===== config.mk =====
export PLATFORM = ihp-sg13g2
export DESIGN_NAME = div_seq_32
export DESIGN_NICKNAME = d
export VERILOG_FILES = /design/src/rtl/div_seq_32_pkg.sv /design/src/rtl/div_seq_32_adder.sv /design/src/rtl/div_seq_32.sv
export SDC_FILE = /design/constraint.sdc
export NUM_CORES = 1
export LEC_CHECK = 0
export BUFFER_PORTS_ARGS = -buffer_cell sg13g2_buf_4
export CAP_MARGIN = 20
export CORE_UTILIZATION = 40
export CTS_CLUSTER_SIZE = 6
export DETAILED_ROUTE_END_ITERATION = 8
export PLACE_DENSITY = 0.7
export SLEW_MARGIN = 0
export SYNTH_ARGS = -nofsm -noshare
export SYNTH_HDL_FRONTEND = slang
export SYNTH_SLANG_ARGS = --single-unit

===== constraint.sdc =====
create_clock -name clk -period 2.5 [get_ports clk]
set_clock_uncertainty 0.15 [all_clocks]
set_input_delay 0.125 -clock clk [delete_from_list [all_inputs] [get_ports clk]]
set_output_delay 0.125 -clock clk [all_outputs]
set_load 0.1 [all_outputs]

===== src/rtl/div_seq_32_pkg.sv =====
// rtl/div_seq_32_pkg.sv - shared state encodings and constants for the sequential divider
package div_seq_32_pkg;

    localparam int          WIDTH             = 32;
    localparam int          DIV_STEPS         = 32;
    localparam logic [31:0] DIV0_QUOTIENT_DEF = 32'hFFFF_FFFF;

    typedef enum logic [1:0] {
        DIV_IDLE = 2'd0,
        DIV_RUN  = 2'd1,
        DIV_FIX  = 2'd2,
        DIV_DONE = 2'd3
    } div_state_t;

    // Two's-complement negation, kept apart from the shared subtractor
    function automatic logic [31:0] neg32(input logic [31:0] x);
        return ~x + 32'd1;
    endfunction

endpackage


===== src/rtl/div_seq_32_adder.sv =====
// rtl/div_seq_32_adder.sv - 32-bit adder with carry in/out, used by the divider as a subtractor
module div_seq_32_adder (
    input  logic [31:0] a,
    input  logic [31:0] b,
    input  logic        carry_in,
    output logic [31:0] sum,
    output logic        carry_out
);

    assign {carry_out, sum} = {1'b0, a} + {1'b0, b} + {32'd0, carry_in};

endmodule


===== src/rtl/div_seq_32.sv =====
// rtl/div_seq_32.sv - sequential 32-bit restoring divider; signed mode built with DIV_SIGNED_EN
module div_seq_32
    import div_seq_32_pkg::*;
#(
    parameter logic [WIDTH-1:0] DIV0_QUOTIENT = DIV0_QUOTIENT_DEF
) (
    input  logic             clk,
    input  logic             rst,
    input  logic             start,
    input  logic [WIDTH-1:0] dividend,
    input  logic [WIDTH-1:0] divisor,
`ifdef DIV_SIGNED_EN
    input  logic             signed_op,
`endif
    output logic             busy,
    output logic             done,
    output logic [WIDTH-1:0] quotient,
    output logic [WIDTH-1:0] remainder,
    output logic             div_by_zero
);

    div_state_t       state;
    div_state_t       state_nxt;
    logic [WIDTH-1:0] q_reg;
    logic [WIDTH-1:0] d_reg;
    logic [WIDTH-1:0] r_reg;
    logic [4:0]       cnt;
    logic [WIDTH-1:0] step_s;
    logic [WIDTH-1:0] diff;
    logic             carry;
    logic             ge;
    logic             div_zero;
    logic             accept;
    logic [WIDTH-1:0] a_abs;
    logic [WIDTH-1:0] b_abs;
    logic [WIDTH-1:0] q_fix;
    logic [WIDTH-1:0] r_fix;

    assign div_zero = (divisor == '0);
    assign accept   = (state == DIV_IDLE) && start;

    // Partial remainder shifted left by one with the next dividend bit brought in
    assign step_s = {r_reg[WIDTH-2:0], q_reg[WIDTH-1]};

    div_seq_32_adder u_sub (
        .a         (step_s),
        .b         (~d_reg),
        .carry_in  (1'b1),
        .sum       (diff),
        .carry_out (carry)
    );

    // r_reg[31] is the bit shifted out of step_s: when set, the true 33-bit
    // value exceeds any divisor, so the subtraction always succeeds
    assign ge = r_reg[WIDTH-1] | carry;

`ifdef DIV_SIGNED_EN
    logic a_neg;
    logic b_neg;
    logic sq;
    logic sr;

    assign a_neg = signed_op & dividend[WIDTH-1];
    assign b_neg = signed_op & divisor[WIDTH-1];
    assign a_abs = a_neg ? neg32(dividend) : dividend;
    assign b_abs = b_neg ? neg32(divisor) : divisor;

    // Result sign flags captured with the operands
    always_ff @(posedge clk) begin
        if (rst) begin
            sq <= 1'b0;
            sr <= 1'b0;
        end else if (accept) begin
            sq <= a_neg ^ b_neg;
            sr <= a_neg;
        end
    end

    assign q_fix = sq ? neg32(q_reg) : q_reg;
    assign r_fix = sr ? neg32(r_reg) : r_reg;
`else
    assign a_abs = dividend;
    assign b_abs = divisor;
    assign q_fix = q_reg;
    assign r_fix = r_reg;
`endif

    // State register
    always_ff @(posedge clk) begin
        if (rst) begin
            state <= DIV_IDLE;
        end else begin
            state <= state_nxt;
        end
    end

    // Next-state logic
    always_comb begin
        state_nxt = state;
        case (state)
            DIV_IDLE: if (start) state_nxt = div_zero ? DIV_DONE : DIV_RUN;
            DIV_RUN:  if (cnt == 5'd0) state_nxt = DIV_FIX;
            DIV_FIX:  state_nxt = DIV_DONE;
            DIV_DONE: state_nxt = DIV_IDLE;
            default:  state_nxt = DIV_IDLE;
        endcase
    end

    // Status outputs decoded from the registered state only
    always_comb begin
        busy = (state != DIV_IDLE);
        done = (state == DIV_DONE);
    end

    // Datapath: operand capture, one restoring step per RUN cycle, result write-back
    always_ff @(posedge clk) begin
        if (rst) begin
            q_reg       <= '0;
            d_reg       <= '0;
            r_reg       <= '0;
            cnt         <= 5'd0;
            quotient    <= '0;
            remainder   <= '0;
            div_by_zero <= 1'b0;
        end else begin
            case (state)
                DIV_IDLE: begin
                    if (start) begin
                        q_reg       <= a_abs;
                        d_reg       <= b_abs;
                        r_reg       <= '0;
                        cnt         <= 5'(DIV_STEPS - 1);
                        div_by_zero <= 1'b0;
                        if (div_zero) begin
                            quotient    <= DIV0_QUOTIENT;
                            remainder   <= dividend;
                            div_by_zero <= 1'b1;
                        end
                    end
                end
                DIV_RUN: begin
                    if (ge) begin
                        r_reg <= diff;
                        q_reg <= {q_reg[WIDTH-2:0], 1'b1};
                    end else begin
                        r_reg <= step_s;
                        q_reg <= {q_reg[WIDTH-2:0], 1'b0};
                    end
                    cnt <= cnt - 5'd1;
                end
                DIV_FIX: begin
                    quotient  <= q_fix;
                    remainder <= r_fix;
                end
                default: ;
            endcase
        end
    end

endmodule


# After elaboration in Yosys (flattened, before gate mapping)
# Cells that the tools add are included.
classes:
  n_bitwise: 2
  eq_ne: 6
  mux: 19
  add_sub_neg: 3
  reduce_logical: 10
op_table:
  columns: ["cell", "n"]
  rows:
  - ["$pmux W32 S2", 4]
  - ["$mux W32", 7]
  - ["$add A32 B32 Y33", 1]
  - ["$add A33 B1 Y33 const B", 1]
  - ["$logic_not A32 Y1", 1]
  - ["$not A32 Y32", 1]
  - ["$pmux W5 S2", 1]
  - ["$pmux W2 S4", 1]
  - ["$mux W2", 3]
  - ["$ne A2 B2 Y1 const B", 3]
  - ["$reduce_and A2 Y1", 3]
  - ["$reduce_bool A2 Y1", 3]
  - ["$logic_not A5 Y1", 1]
  - ["$mux W5", 1]
  - ["$sub A5 B1 Y5 const B", 1]
  - ["$eq A2 B2 Y1 const B", 2]
  - ["$reduce_and A3 Y1", 1]
  - ["$eq A2 B1 Y1 const B", 1]
  - ["$logic_not A2 Y1", 1]
  - ["$mux W1", 2]
  - ["$or A1 B1 Y1", 1]
totals:
  in_bits: 67
  ff_bits: 168
  elab_cells: 48

# Depth between registers and ports, before layout
# Gate-level depths: netlist (run 1).
depth:
  ltp_word: 6
  depth_mapped: 16
  depth_no_buf: 11

# Hierarchy
# Synthesis (run 1) repeated with hierarchy kept, for this count alone.
hier_totals:
  cells_unflattened: 1203
  area_unflattened_um2: 18516.4
by_module_without_submodules:
  columns: ["mod", "instances", "seq_area_each_um2", "area_each_um2", "cells_each"]
  rows:
  - ["div_seq_32", 1, 8230.1, 15566.3, 922]
  - ["div_seq_32_adder", 1, 0.0, 2950.0, 281]

# Worst setup path before layout (run 1)
# No wires, ideal clock.
synth_path:
  kind: "register to register"
  from: "register r_reg[0], in the netlist r_fix[0]"
  to: "register r_reg[25], in the netlist r_fix[25]"
  path_stages_with_launch: 16
  required_ps: 2224
  setup_slack_ps: 412
  arrival_ps: 1812
  period_less_slack_ps: 2088
  cell_sequence: "dfrbpq_1 > nand2b_1 > a221oi_1 > a221oi_1 > buf_4 > or4_1 > nand2_1 > a22oi_1 > buf_4 > nor4_2 > nor2_1 > buf_4 > buf_8 > o21ai_1 > a21o_1 > a21oi_1"
synth_between:
  elab_chain_len: 5
synth_rtl:
  columns: ["item", "line", "rtl"]
  rows:
  - ["from (decl)", "div_seq_32.sv:26", "logic [WIDTH-1:0] r_reg;"]
  - ["from (signal assigned)", "div_seq_32.sv:143", "r_reg <= diff;"]
  - ["from (signal assigned)", "div_seq_32.sv:146", "r_reg <= step_s;"]
  - ["$add A32 B32 Y33 (*)", "div_seq_32_adder.sv:10", "assign {carry_out, sum} = {1'b0, a} + {1'b0, b} + {32'd0, carry_in};"]
  - ["$add A33 B1 Y33 (*)", "div_seq_32_adder.sv:10", null]
  - ["$or A1 B1 Y1", "div_seq_32.sv:55", "assign ge = r_reg[WIDTH-1] | carry;"]
  - ["$mux W32 (*)", "div_seq_32.sv:142", "if (ge) begin"]
  - ["$pmux W32 S2 (*)", "div_seq_32.sv:126", "case (state)"]
# Every way passes the cells marked *; elsewhere a longest branch is shown, timed or not.
# A chain may end at the register's enable or synchronous reset.

# Worst setup path after layout (run 1)
layout_path:
  from: "register q_reg[31], in the netlist q_fix[31]"
  to: "register r_reg[0], in the netlist r_fix[0]"
layout_between:
  elab_chain_len: 5
layout_rtl:
  columns: ["item", "line", "rtl"]
  rows:
  - ["from (decl)", "div_seq_32.sv:24", "logic [WIDTH-1:0] q_reg;"]
  - ["from (signal assigned)", "div_seq_32.sv:129", "q_reg <= a_abs;"]
  - ["from (signal assigned)", "div_seq_32.sv:144", "q_reg <= {q_reg[WIDTH-2:0], 1'b1};"]
  - ["from (signal assigned)", "div_seq_32.sv:147", "q_reg <= {q_reg[WIDTH-2:0], 1'b0};"]
  - ["$add A32 B32 Y33", "div_seq_32_adder.sv:10", null]
  - ["$add A33 B1 Y33", "div_seq_32_adder.sv:10", null]
  - ["$or A1 B1 Y1", "div_seq_32.sv:55", null]
  - ["$mux W32 (*)", "div_seq_32.sv:142", null]
  - ["$pmux W32 S2 (*)", "div_seq_32.sv:126", null]
# Marks and branches as above.

==> qor.log, run 1 <==
INFO  drt            routed-wl-metal4=1852µm
INFO  logic_synthesis ys_seq_area_frac=0.4528
INFO  power          worst_ir_drop_vdd=12.69mV
INFO  drt            drc_errors=0
INFO  logic_synthesis synth_seq_cells=168
INFO  power          comb_power_share=0.332
INFO  cells_and_area flow.area_growth_from_synthesis=32.24%
INFO  cells_and_area regArea=8230µm²
INFO  sta            final_max_slew_viol_count=0
INFO  power          share_clk_of_total_power=0.266
INFO  placed_design  post_dp_cell_area=21,310µm²
INFO  drt            via_count=9,975
INFO  cts            clk_pin_slew=0.03ns
INFO  sta            hold_viol=0
INFO  cells_and_area finish.instance_area=24,040µm²
INFO  drt            detail_route.wirelength.metal2=22,750µm
INFO  placed_design  detailed_place_hpwl=34,100µm
INFO  drt            wire_length_per_cell_after_detailed_routing=24.55µm
INFO  sta            finalSetupTns=0ns
INFO  power          power_density=444.6nW/µm²
INFO  die            die_h=248.2µm
INFO  outcome        violations=fanout limit
INFO  cells_and_area post_route_cells_drive_above_1_share=0.1100
INFO  sta            timing.fmax=425.1MHz
INFO  cts            clock_sinks=168
INFO  sta            slew_headroom=0.8138
INFO  worst_setup_path crit_path_start=q_fix[31]
INFO  power          total_leakage_power=1450nW
INFO  cts            clock_tree.buffer_depth=3
INFO  placed_design  quantity_of_i_o_buffers_inserted_on_ports=133
INFO  grt            grt_remaining_overflow=0
INFO  placed_design  place_inst=1,614
INFO  sta            post-route-period-util=0.9409
INFO  drt            drt-pass1-iter-count=5
INFO  power          power.internal=7.418mW
INFO  drt            wl_metal3=18,220µm
INFO  sta            rsz_0062_raised_after_global_routing=false
INFO  drt            topRoutingLayerUsed=Metal5
INFO  min_path       hold_path.startpoint=divisor[27]
INFO  cells_and_area commonest_non_fill_non_tap_cell_in_the_layout=sg13g2_nand2_1
INFO  cts            clock_latency_of_the_later_clocked_register_in_the_worst_skew_pair=0.38ns
INFO  power          total_switching_power=3.268mW
INFO  cts            cts_buffers=49
INFO  sta            final_setup_fails=0
INFO  drt            dr.first_iter.drc_count=659
INFO  worst_setup_path critPathMaxFanout=8
INFO  cells_and_area layout.cells.most_common_list=226 x sg13g2_nand2_1, 185 x sg13g2_nor2_1, 168 x sg13g2_dfrbpq_1, 168 x sg13g2_tiehi, 135 x sg13g2_a21oi_1
INFO  grt            global_route.usage.total=0.09221
INFO  logic_synthesis avgSynthCellArea=13.94µm²
INFO  die            die-area=61,590µm²
INFO  die            core.rowCount=56
INFO  worst_setup_path cp-start-kind=register
INFO  cells_and_area finalNetCount=1,806
INFO  worst_setup_path critical_path_endpoint_category=register
INFO  grt            grt_first_pass_wirelength=66,470µm
INFO  power          total_power=10.69mW
INFO  cts            cts_max_level=5
INFO  logic_synthesis synth_warnings=1
INFO  logic_synthesis synthesis.area=18,180µm²
INFO  outcome        outcome=complete, but fails checks
INFO  cts            postCtsResizedCells=0
INFO  placed_design  globalplace.congestion=0.5092
INFO  cells_and_area layout.cells.non_filler=1,745
INFO  worst_setup_path worst_ep_required_time=2.60ns
INFO  cells_and_area multi_input_area=8765µm²
INFO  cts            tritoncts=done
INFO  cts            cts-root-buf=sg13g2_buf_8
INFO  drt            antenna_left=0
INFO  cells_and_area fill_cells=2,594
INFO  sta            drv_fanout=1
INFO  die            fp.coreArea=45,010µm²
INFO  grt            via_count_of_the_first_global_routing_pass=10,010
INFO  flow_run       max_cap_viol_count=0
INFO  die            initial_utilization=0.4038
INFO  sta            post-route-min-period=2.352ns
INFO  cells_and_area n_antenna_cell=0
INFO  die            tapcell_count=0
INFO  grt            antenna_found_initial=0
INFO  power          power.share.sequential=0.403
INFO  logic_synthesis synth_cell_type_count=32
INFO  min_path       holdCritPathClass=input pin to register
INFO  worst_setup_path worst-endpoint-arrival=2.45ns
INFO  grt            grt_max_degree=17
INFO  worst_setup_path regToRegStartpoint=q_fix[31]
INFO  drt            totalWireLength=42,840µm
INFO  sta            max_slew.worst_pin.slew=0.4669ns
INFO  logic_synthesis synth-main-ff-cell=sg13g2_dfrbpq_1
INFO  worst_setup_path timing_worst_setup_path_type=register to register
INFO  die            floorplan.io_pins=134
INFO  drt            route.detailed.vias_per_inst=5.716
INFO  power          netSwitchingFraction=0.3058
INFO  logic_synthesis synthesized_instance_count=1,304
INFO  die            chipWidth=248.2µm
[worst max-delay path, cell delays in order, from the launching register on]
cell and delay (ns):
sg13g2_dfrbpq_1 0.24, sg13g2_nor2b_1 0.10, sg13g2_a221oi_1 0.21, sg13g2_a221oi_1 0.12, sg13g2_buf_2 0.11, sg13g2_or4_1 0.24, sg13g2_nand2_1 0.07, sg13g2_a22oi_1 0.11
sg13g2_nor4_2 0.22, sg13g2_buf_1 0.13, sg13g2_buf_1 0.17, sg13g2_o21ai_1 0.12, sg13g2_xnor2_1 0.11, sg13g2_a22oi_1 0.09, sg13g2_nor2_1 0.05
[Yosys cell counts (2+ instances only)]
cell,number,area (µm²)
sg13g2_a21o_1,10,127.0
sg13g2_a21oi_1,135,1225
sg13g2_a221oi_1,9,130.6
sg13g2_a22oi_1,23,249.5
sg13g2_and2_1,13,117.9
sg13g2_and3_1,7,88.91
sg13g2_and4_1,2,29.03
sg13g2_buf_1,96,696.7
sg13g2_buf_2,23,208.7
sg13g2_buf_4,6,87.09
sg13g2_dfrbpq_1,168,8230
sg13g2_inv_1,29,157.9
sg13g2_nand2_1,226,1640
sg13g2_nand2b_1,37,335.7
sg13g2_nand3_1,53,480.8
sg13g2_nand3b_1,3,38.10
sg13g2_nand4_1,12,130.6
sg13g2_nor2_1,185,1343
sg13g2_nor2b_1,33,299.4
sg13g2_nor3_1,49,444.5
sg13g2_nor4_1,15,163.3
sg13g2_nor4_2,2,43.55
sg13g2_o21ai_1,93,843.7
sg13g2_or2_1,3,27.22
sg13g2_or3_1,5,63.50
sg13g2_or4_1,10,145.2
sg13g2_xnor2_1,41,595.1
sg13g2_xor2_1,12,174.2
[metal layers]
layer,track usage,up-vias
Metal1,-,5202
Metal2,0.2365,4493
Metal3,0.1401,278
Metal4,0.002405,2
Metal5,0,-
[metrics by stage]
step	utilization	setup slack, ns	hold WS [ns]
3_5_place_dp	0.4735	0.1721	0.1544
5_1_grt	0.5340	0.006910	0.1294
6_report	0.5340	0.1477	0.1578
3_3_place_gp	0.4735	0.2229	0.1523
4_1_cts	0.5333	0.1597	0.1397
2_1_floorplan	-	0.4123	0.08076
[logic make-up after synthesis]
group | after synthesis | synth area share
other cells | 1 | 0.0003993
mux | 1 | 0.0009983
flops | 168 | 0.4528
compound gates | 270 | 0.1417
buf+inv | 155 | 0.06459
xor+xnor | 53 | 0.04233
simple gates | 656 | 0.2972
[area by class of cell]
type | instances | share of cell area
multi-input cells | 980 | 0.3647
flip-flops and latches | 168 | 0.3424
repair buffers | 343 | 0.1713
clock buffers | 49 | 0.06258
tie cells | 168 | 0.05072
inverters | 29 | 0.006567
clock inverters | 8 | 0.001812
[power groups by stage]
stage / Combinational, mW / Clock [mW] / Sequential (mW)
floorplan: 2.66 / 0 / 4.34
global placement: 3.31 / 0 / 4.33
detailed placement: 3.35 / 0 / 4.33
CTS: 3.45 / 2.86 / 4.30
global route: 3.87 / 2.99 / 4.33
finish: 3.54 / 2.84 / 4.30
[worst paths after layout]
path,endpoint,slack (ns),cells past startpoint
setup / recovery,r_fix[0],0.15,14
setup reg to reg,r_fix[0],0.15,14
hold / removal,d_reg[27],0.16,4
hold reg to reg,d_reg[0],0.16,2
[repair_timing]
item	4_1_cts	5_1_grt
setup buffers	0	4
hold buffers	70	0
hold endpoints to repair	100	0
endpoints found under the setup margin	0	14
No activity file was read; power rests on OpenSTA's default activity.
==> run 2, diff against run 1 <==
Settings changed: CORE_MARGIN set to 24.
==> qor.log, run 2 (same netlist as run 1, synthesis figures left out) <==
INFO  outcome        outcome=complete, but fails checks
INFO  outcome        violations=fanout limit
INFO  cts            tritoncts=done
INFO  cts            clock_latency_of_the_later_clocked_register_in_the_worst_skew_pair=0.38ns [about the same]
INFO  power          worst_ir_drop_vdd=8.522mV [-33%]
INFO  die            floorplan.io_pins=134 [unchanged]
INFO  grt            via_count_of_the_first_global_routing_pass=10,220 [+2.0%]
INFO  worst_setup_path r2r_end=r_fix[19]
INFO  cells_and_area fill_cells=2,529 [-2.5%]
INFO  power          power_density=448.0nW/µm² [+0.76%]
INFO  sta            post-route-min-period=2.296ns [-0.05589 ns]
INFO  min_path       holdCritPathClass=register to register
INFO  sta            post-route-period-util=0.9186 [-0.02236]
INFO  sta            timing.fmax=435.5MHz [+2.4%]
INFO  cells_and_area flow.area_growth_from_synthesis=31.62%
INFO  drt            drc_errors=0 [unchanged]
INFO  cells_and_area n_antenna_cell=0 [unchanged]
INFO  worst_setup_path reg2reg_depth=14 [unchanged]
INFO  sta            slew_headroom=0.8357 [+0.02192]
INFO  worst_setup_path critical-path-slowest-cell=sg13g2_dfrbpq_1
INFO  die            fp.coreArea=44,310µm² [-1.6%]
INFO  cts            cts_max_level=5 [unchanged]
INFO  sta            drv_fanout=1 [unchanged]
INFO  drt            wire_length_per_cell_after_detailed_routing=25.57µm [+4.1%]
INFO  grt            antenna_found_initial=0 [unchanged]
INFO  worst_setup_path timing_worst_setup_path_type=register to register
INFO  drt            dr.first_iter.drc_count=602 [-8.6%]
INFO  cts            clock_sinks=168 [unchanged]
INFO  min_path       min_delay_worst_endpoint=div_by_zero
INFO  cells_and_area post_route_cells_drive_above_1_share=0.1150 [+0.004934]
INFO  die            die-area=68,210µm² [+11%]
INFO  cts            cts_buffers=49 [unchanged]
INFO  worst_setup_path worst_ep_required_time=2.58ns [-0.02 ns]
INFO  worst_setup_path worst-endpoint-arrival=2.38ns [-0.07 ns]
INFO  worst_setup_path timing.critical_path.slowest_cell_delay=0.19ns [-0.05 ns]
INFO  grt            grt_remaining_overflow=0 [unchanged]
INFO  min_path       hold_path.startpoint=div_by_zero
INFO  worst_setup_path critPathMaxFanout=5 [-3]
INFO  worst_setup_path setup.reg_to_reg.worst_slack=0.20ns [+0.06 ns]
INFO  die            chipWidth=261.2µm [+5.2%]
INFO  sta            max_slew.worst_pin.slew=0.4120ns [-0.05495 ns]
INFO  worst_setup_path regToRegStartpoint=d_reg[0]
INFO  drt            drt-pass1-iter-count=5 [unchanged]
INFO  placed_design  quantity_of_i_o_buffers_inserted_on_ports=133 [unchanged]
INFO  drt            via_count=10,040 [+0.65%]
INFO  cts            clock_tree.buffer_depth=3 [unchanged]
INFO  cells_and_area finalNetCount=1,792 [-0.78%]
INFO  grt            global_route.usage.total=0.08589 [-0.006318]
INFO  cells_and_area layout.cells.most_common_list=226 x sg13g2_nand2_1, 184 x sg13g2_nor2_1, 168 x sg13g2_dfrbpq_1, 168 x sg13g2_tiehi
INFO  cells_and_area finish.utilization=0.5400 [+0.005946]
INFO  sta            finalSetupTns=0ns [unchanged]
INFO  worst_setup_path cp-start-kind=register
INFO  drt            wl_metal3=18,990µm [+4.2%]
INFO  drt            antenna_left=0 [unchanged]
INFO  grt            grt_max_degree=17 [unchanged]
INFO  worst_setup_path path_cells=nor2b_1 > a221oi_1 > a221oi_1 > buf_2 > or4_1 > nand4_1 > buf_2 > buf_1 > a21o_1 > a21oi_1 > nor3_2 > o21ai_1 > a21o_1 > nand4_1
INFO  die            initial_utilization=0.4102 [+0.006416]
INFO  min_path       hold_path_cell_cnt=2 [-2]
INFO  cts            clk_pin_slew=0.03ns [about the same]
INFO  drt            topRoutingLayerUsed=Metal5
INFO  placed_design  detailed_place_hpwl=35,220µm [+3.3%]
INFO  die            die_h=261.2µm [+5.2%]
INFO  drt            routed-wl-metal4=1933µm [+4.4%]
INFO  worst_setup_path critical_path_endpoint_category=register
INFO  sta            final_max_slew_viol_count=0 [unchanged]
INFO  placed_design  globalplace.congestion=0.5166 [+1.5%]
INFO  sta            hold_viol=0 [unchanged]
INFO  grt            grt_first_pass_wirelength=69,100µm [+4.0%]
INFO  drt            detail_route.wirelength.metal2=23,300µm [+2.4%]
INFO  sta            rsz_0062_raised_after_global_routing=false
INFO  drt            route.detailed.vias_per_inst=5.800 [+1.5%]
INFO  drt            totalWireLength=44,260µm [+3.3%]
INFO  power          total_leakage_power=1416nW [-2.4%]
INFO  flow_run       max_cap_viol_count=0 [unchanged]
INFO  cells_and_area commonest_non_fill_non_tap_cell_in_the_layout=sg13g2_nand2_1
INFO  die            core.rowCount=55 [-1.8%]
INFO  die            tapcell_count=0 [unchanged]
INFO  sta            final_setup_fails=0 [unchanged]
INFO  cts            cts-root-buf=sg13g2_buf_8
## run 2: cell count changes in the layout (fill, tap and decap cells not counted)
cell,previous run,this run
sg13g2_buf_8,34,33
sg13g2_buf_2,6,10
sg13g2_nor2_2,1,2
sg13g2_nor3_1,49,48
sg13g2_buf_1,133,117
sg13g2_dlygate4sd3_1,70,67
sg13g2_nor3_2,0,1
sg13g2_nor2_1,185,184
sg13g2_buf_4,133,135
## run 2: where the power goes
part	switching [mW]	internal (mW)	total [mW]
Clock	0.923	1.91	2.83
Combinational	2.10	1.46	3.56
Sequential	0.262	4.06	4.32
## run 2: what timing repair did
item                       in CTS  in global routing
gates resized for setup         0                  3
hold endpoints to repair      109                  0
hold buffers                   67                  0
setup endpoints to repair       0                 30
setup buffers                   0                  4
## run 2: how the worst max path moves through the flow
stage | from | end | slack, ns
floorplan | r_fix[0] | r_fix[25] | 0.41
global placement | d_reg[0] | r_fix[27] | 0.21
detailed placement | r_fix[0] | r_fix[26] | 0.08
CTS | r_fix[0] | r_fix[26] | 0.06
global route | r_fix[1] | r_fix[19] | 0.007
finish | d_reg[0] | r_fix[19] | 0.20
## run 2: layout make-up
cell class	instances	area, µm²	share of cell area
Multi-Input combinational cell	980	8776	0.3668
Inverter	29	157.9	0.006598
Sequential cell	168	8230	0.3440
Clock inverter	8	43.55	0.001820
Timing Repair Buffer	329	3993	0.1669
Tie cell	168	1219	0.05096
Clock buffer	49	1504	0.06287
## run 2: metrics by stage
| stage | cells | total power [mW] | setup WS, ns | instance area (µm²) | hold WS [ns] |
|---|---|---|---|---|---|
| 2_1_floorplan | 1471 | 6.996 | 0.4123 | 19390 | 0.08076 |
| 3_3_place_gp | 1603 | 7.655 | 0.2127 | 21240 | 0.1362 |
| 3_5_place_dp | 1603 | 7.725 | 0.07621 | 21240 | 0.1395 |
| 4_1_cts | 1727 | 10.65 | 0.06363 | 23880 | 0.1392 |
| 5_1_grt | 1731 | 11.24 | 0.007408 | 23920 | 0.1583 |
| 6_report | 1731 | 10.72 | 0.2036 | 23920 | 0.1597 |
## run 2: metal layers
layer | up-vias | track usage
Metal5 | - | 0
Metal4 | 8 | 0.001512
Metal3 | 275 | 0.1315
Metal2 | 4593 | 0.2199
Metal1 | 5164 | -
## run 2: worst max-delay path, delay by kind of cell (launching register included)
| family | cells | cell delay [ns] |
|---|---|---|
| compound gates | 6 | 0.92 |
| simple gates | 5 | 0.53 |
| buf+inv | 3 | 0.36 |
| flops | 1 | 0.19 |
==> run 3, diff against run 2 <==
Clock period 2.5 ns to 2.42 ns, I/O delays scaled along.
==> qor.log, run 3 (same netlist as run 1, synthesis figures left out) <==
INFO  grt            grt_remaining_overflow=0 [unchanged]
INFO  sta            max_slew.worst_pin.slew=0.4142ns [+0.002275 ns]
INFO  die            initial_utilization=0.4102 [unchanged]
INFO  cells_and_area layout.cells.most_common_list=226 x sg13g2_nand2_1, 183 x sg13g2_nor2_1, 168 x sg13g2_dfrbpq_1, 168 x sg13g2_tiehi, 135 x sg13g2_a21oi_1
INFO  sta            final_max_slew_viol_count=0 [unchanged]
INFO  worst_setup_path setup.reg_to_reg.worst_slack=0.15ns [-0.05 ns]
INFO  power          netSwitchingFraction=0.3040 [-0.002807]
INFO  worst_setup_path worst-endpoint-arrival=2.37ns [about the same]
INFO  sta            fin_hold_ws=0.02863ns [-0.1310 ns]
INFO  worst_setup_path critPathMaxFanout=8 [+3]
INFO  cts            clock_tree.buffer_depth=3 [unchanged]
INFO  cells_and_area commonest_non_fill_non_tap_cell_in_the_layout=sg13g2_nand2_1
INFO  sta            timing.final.ws_setup=0.1495ns [-0.05411 ns]
INFO  power          power.internal=7.635mW [+2.8%]
INFO  power          share_clk_of_total_power=0.267 [+0.003]
INFO  grt            global_route.usage.total=0.08485 [-0.001045]
INFO  worst_setup_path timing.critical_path.slowest_cell_delay=0.22ns [+0.03 ns]
INFO  outcome        outcome=complete, but fails checks
INFO  die            die-area=68,210µm² [unchanged]
INFO  cells_and_area fill_cells=2,541 [+0.47%]
INFO  power          power.share.sequential=0.404 [about the same]
INFO  worst_setup_path critical_path_endpoint_category=register
INFO  cells_and_area finalNetCount=1,805 [+0.73%]
INFO  die            tapcell_count=0 [unchanged]
INFO  placed_design  globalplace.congestion=0.5143 [-0.45%]
INFO  sta            post-route-period-util=0.9382 [+0.01967]
INFO  worst_setup_path path_cells=nand2b_1 > a221oi_1 > a221oi_1 > buf_2 > or4_1 > nand2_1 > a22oi_1 > nor4_2 > buf_2 > or2_1 > buf_1 > nand3_1 > a21o_1 > nand4_1
INFO  power          total_leakage_power=1407nW [-0.63%]
INFO  die            core.rowCount=55 [unchanged]
INFO  grt            grt_max_degree=17 [unchanged]
INFO  placed_design  pre_cts_ws=0.08645ns [+0.01024 ns]
INFO  min_path       holdCritPathClass=input pin to register
INFO  drt            drc_errors=0 [unchanged]
INFO  power          comb_power_share=0.329 [-0.004]
INFO  die            die_h=261.2µm [unchanged]
INFO  outcome        violations=fanout limit
INFO  cts            cts-root-buf=sg13g2_buf_8
INFO  drt            antenna_left=0 [unchanged]
INFO  cts            cts_buffers=49 [unchanged]
INFO  flow_run       max_cap_viol_count=0 [unchanged]
INFO  drt            totalWireLength=44,060µm [-0.45%]
INFO  die            fp.coreArea=44,310µm² [unchanged]
INFO  cts            clk_pin_slew=0.03ns [about the same]
INFO  sta            post-route-min-period=2.270ns [-0.02589 ns]
INFO  power          worst_ir_drop_vdd=27.92mV [+230%]
INFO  cells_and_area post_route_cells_drive_above_1_share=0.1141 [-0.0008569]
INFO  cells_and_area n_antenna_cell=0 [unchanged]
INFO  die            floorplan.io_pins=134 [unchanged]
INFO  cells_and_area flow.area_growth_from_synthesis=32.20%
INFO  worst_setup_path critical-path-slowest-cell=sg13g2_dfrbpq_1
INFO  placed_design  quantity_of_i_o_buffers_inserted_on_ports=133 [unchanged]
INFO  cts            clock_latency_of_the_later_clocked_register_in_the_worst_skew_pair=0.37ns [about the same]
INFO  drt            route.detailed.vias_per_inst=5.722 [-1.3%]
INFO  worst_setup_path timing_worst_setup_path_type=register to register
INFO  cts            cts_max_level=5 [unchanged]
INFO  grt            antenna_found_initial=0 [unchanged]
INFO  sta            drv_fanout=1 [unchanged]
INFO  power          total_switching_power=3.336mW [+1.4%]
INFO  grt            via_count_of_the_first_global_routing_pass=10,080 [-1.4%]
INFO  drt            wire_length_per_cell_after_detailed_routing=25.26µm [-1.2%]
INFO  sta            slew_headroom=0.8348 [-0.0009080]
INFO  sta            hold_viol=0 [unchanged]
INFO  sta            finalSetupTns=0ns [unchanged]
INFO  sta            final_setup_fails=0 [unchanged]
INFO  drt            dr.first_iter.drc_count=612 [+1.7%]
INFO  sta            timing.fmax=440.4MHz [+1.1%]
INFO  power          power_density=456.6nW/µm² [+1.9%]
INFO  drt            via_count=9,979 [-0.61%]
INFO  grt            grt_first_pass_wirelength=67,990µm [-1.6%]
INFO  cts            clock_sinks=168 [unchanged]
INFO  worst_setup_path worst_ep_required_time=2.52ns [-0.06 ns]
INFO  drt            drt-pass1-iter-count=5 [unchanged]
INFO  placed_design  detailed_place_hpwl=35,120µm [-0.30%]
INFO  die            chipWidth=261.2µm [unchanged]
INFO  cts            tritoncts=done
INFO  worst_setup_path cp-start-kind=register
run 3: worst paths after layout:
check / start / to / cells past startpoint
worst min-delay path: divisor[30] / div_by_zero / 6
worst min register to register: div_by_zero / div_by_zero / 2
worst max-delay path: r_fix[0] / r_fix[19] / 14
worst max register to register: r_fix[0] / r_fix[19] / 14
run 3: timing repair:
action,in CTS,in global routing
hold buffers,67,0
endpoints found under the setup margin,0,29
hold endpoints to repair,107,0
gates resized for setup,0,6
setup buffers,0,5
run 3: metrics by stage:
step / utilization / instances / area (µm²) / power [mW]
3_5_place_dp: 0.4812 / 1615 / 21320 / 7.938
5_1_grt: 0.5423 / 1744 / 24030 / 11.53
4_1_cts: 0.5409 / 1739 / 23960 / 10.94
2_1_floorplan: - / 1471 / 19390 / 7.228
3_3_place_gp: 0.4812 / 1615 / 21320 / 7.871
6_report: 0.5423 / 1744 / 24030 / 10.97
run 3: power groups by stage:
stage                     Combinational [mW]  Clock [mW]  Sequential, mW
after floorplan                         2.74           0            4.48
after global placement                  3.42           0            4.46
after detailed placement                3.47           0            4.47
after CTS                               3.56        2.95            4.43
after global routing                    3.99        3.08            4.47
final                                   3.61        2.93            4.44
run 3: final cells by class:
| class | instances | area, µm² | area share |
|---|---|---|---|
| clock buffers | 49 | 1504 | 0.06259 |
| clock inverters | 8 | 43.55 | 0.001812 |
| inverters | 29 | 157.9 | 0.006569 |
| multi-input cells | 980 | 8787 | 0.3657 |
| flip-flops and latches | 168 | 8230 | 0.3425 |
| tie cells | 168 | 1219 | 0.05074 |
| repair buffers | 342 | 4088 | 0.1701 |
run 3: worst max-delay path, delay by kind of cell (launching register included):
| family | cells | cell delay [ns] |
|---|---|---|
| and+or+nand+nor | 7 | 0.84 |
| AOI/OAI and AO/OA | 4 | 0.55 |
| buffers and inverters | 3 | 0.37 |
| DFF | 1 | 0.22 |
run 3: routing by layer:
| metal | track usage | wire length [µm] | vias up | part of all wire |
|---|---|---|---|---|
| Metal5 | 0 | 49 | - | 0.0011 |
| Metal4 | 0.004285 | 1882 | 2 | 0.043 |
| Metal3 | 0.1284 | 18740 | 269 | 0.43 |
| Metal2 | 0.2164 | 23390 | 4521 | 0.53 |
| Metal1 | - | - | 5187 | - |
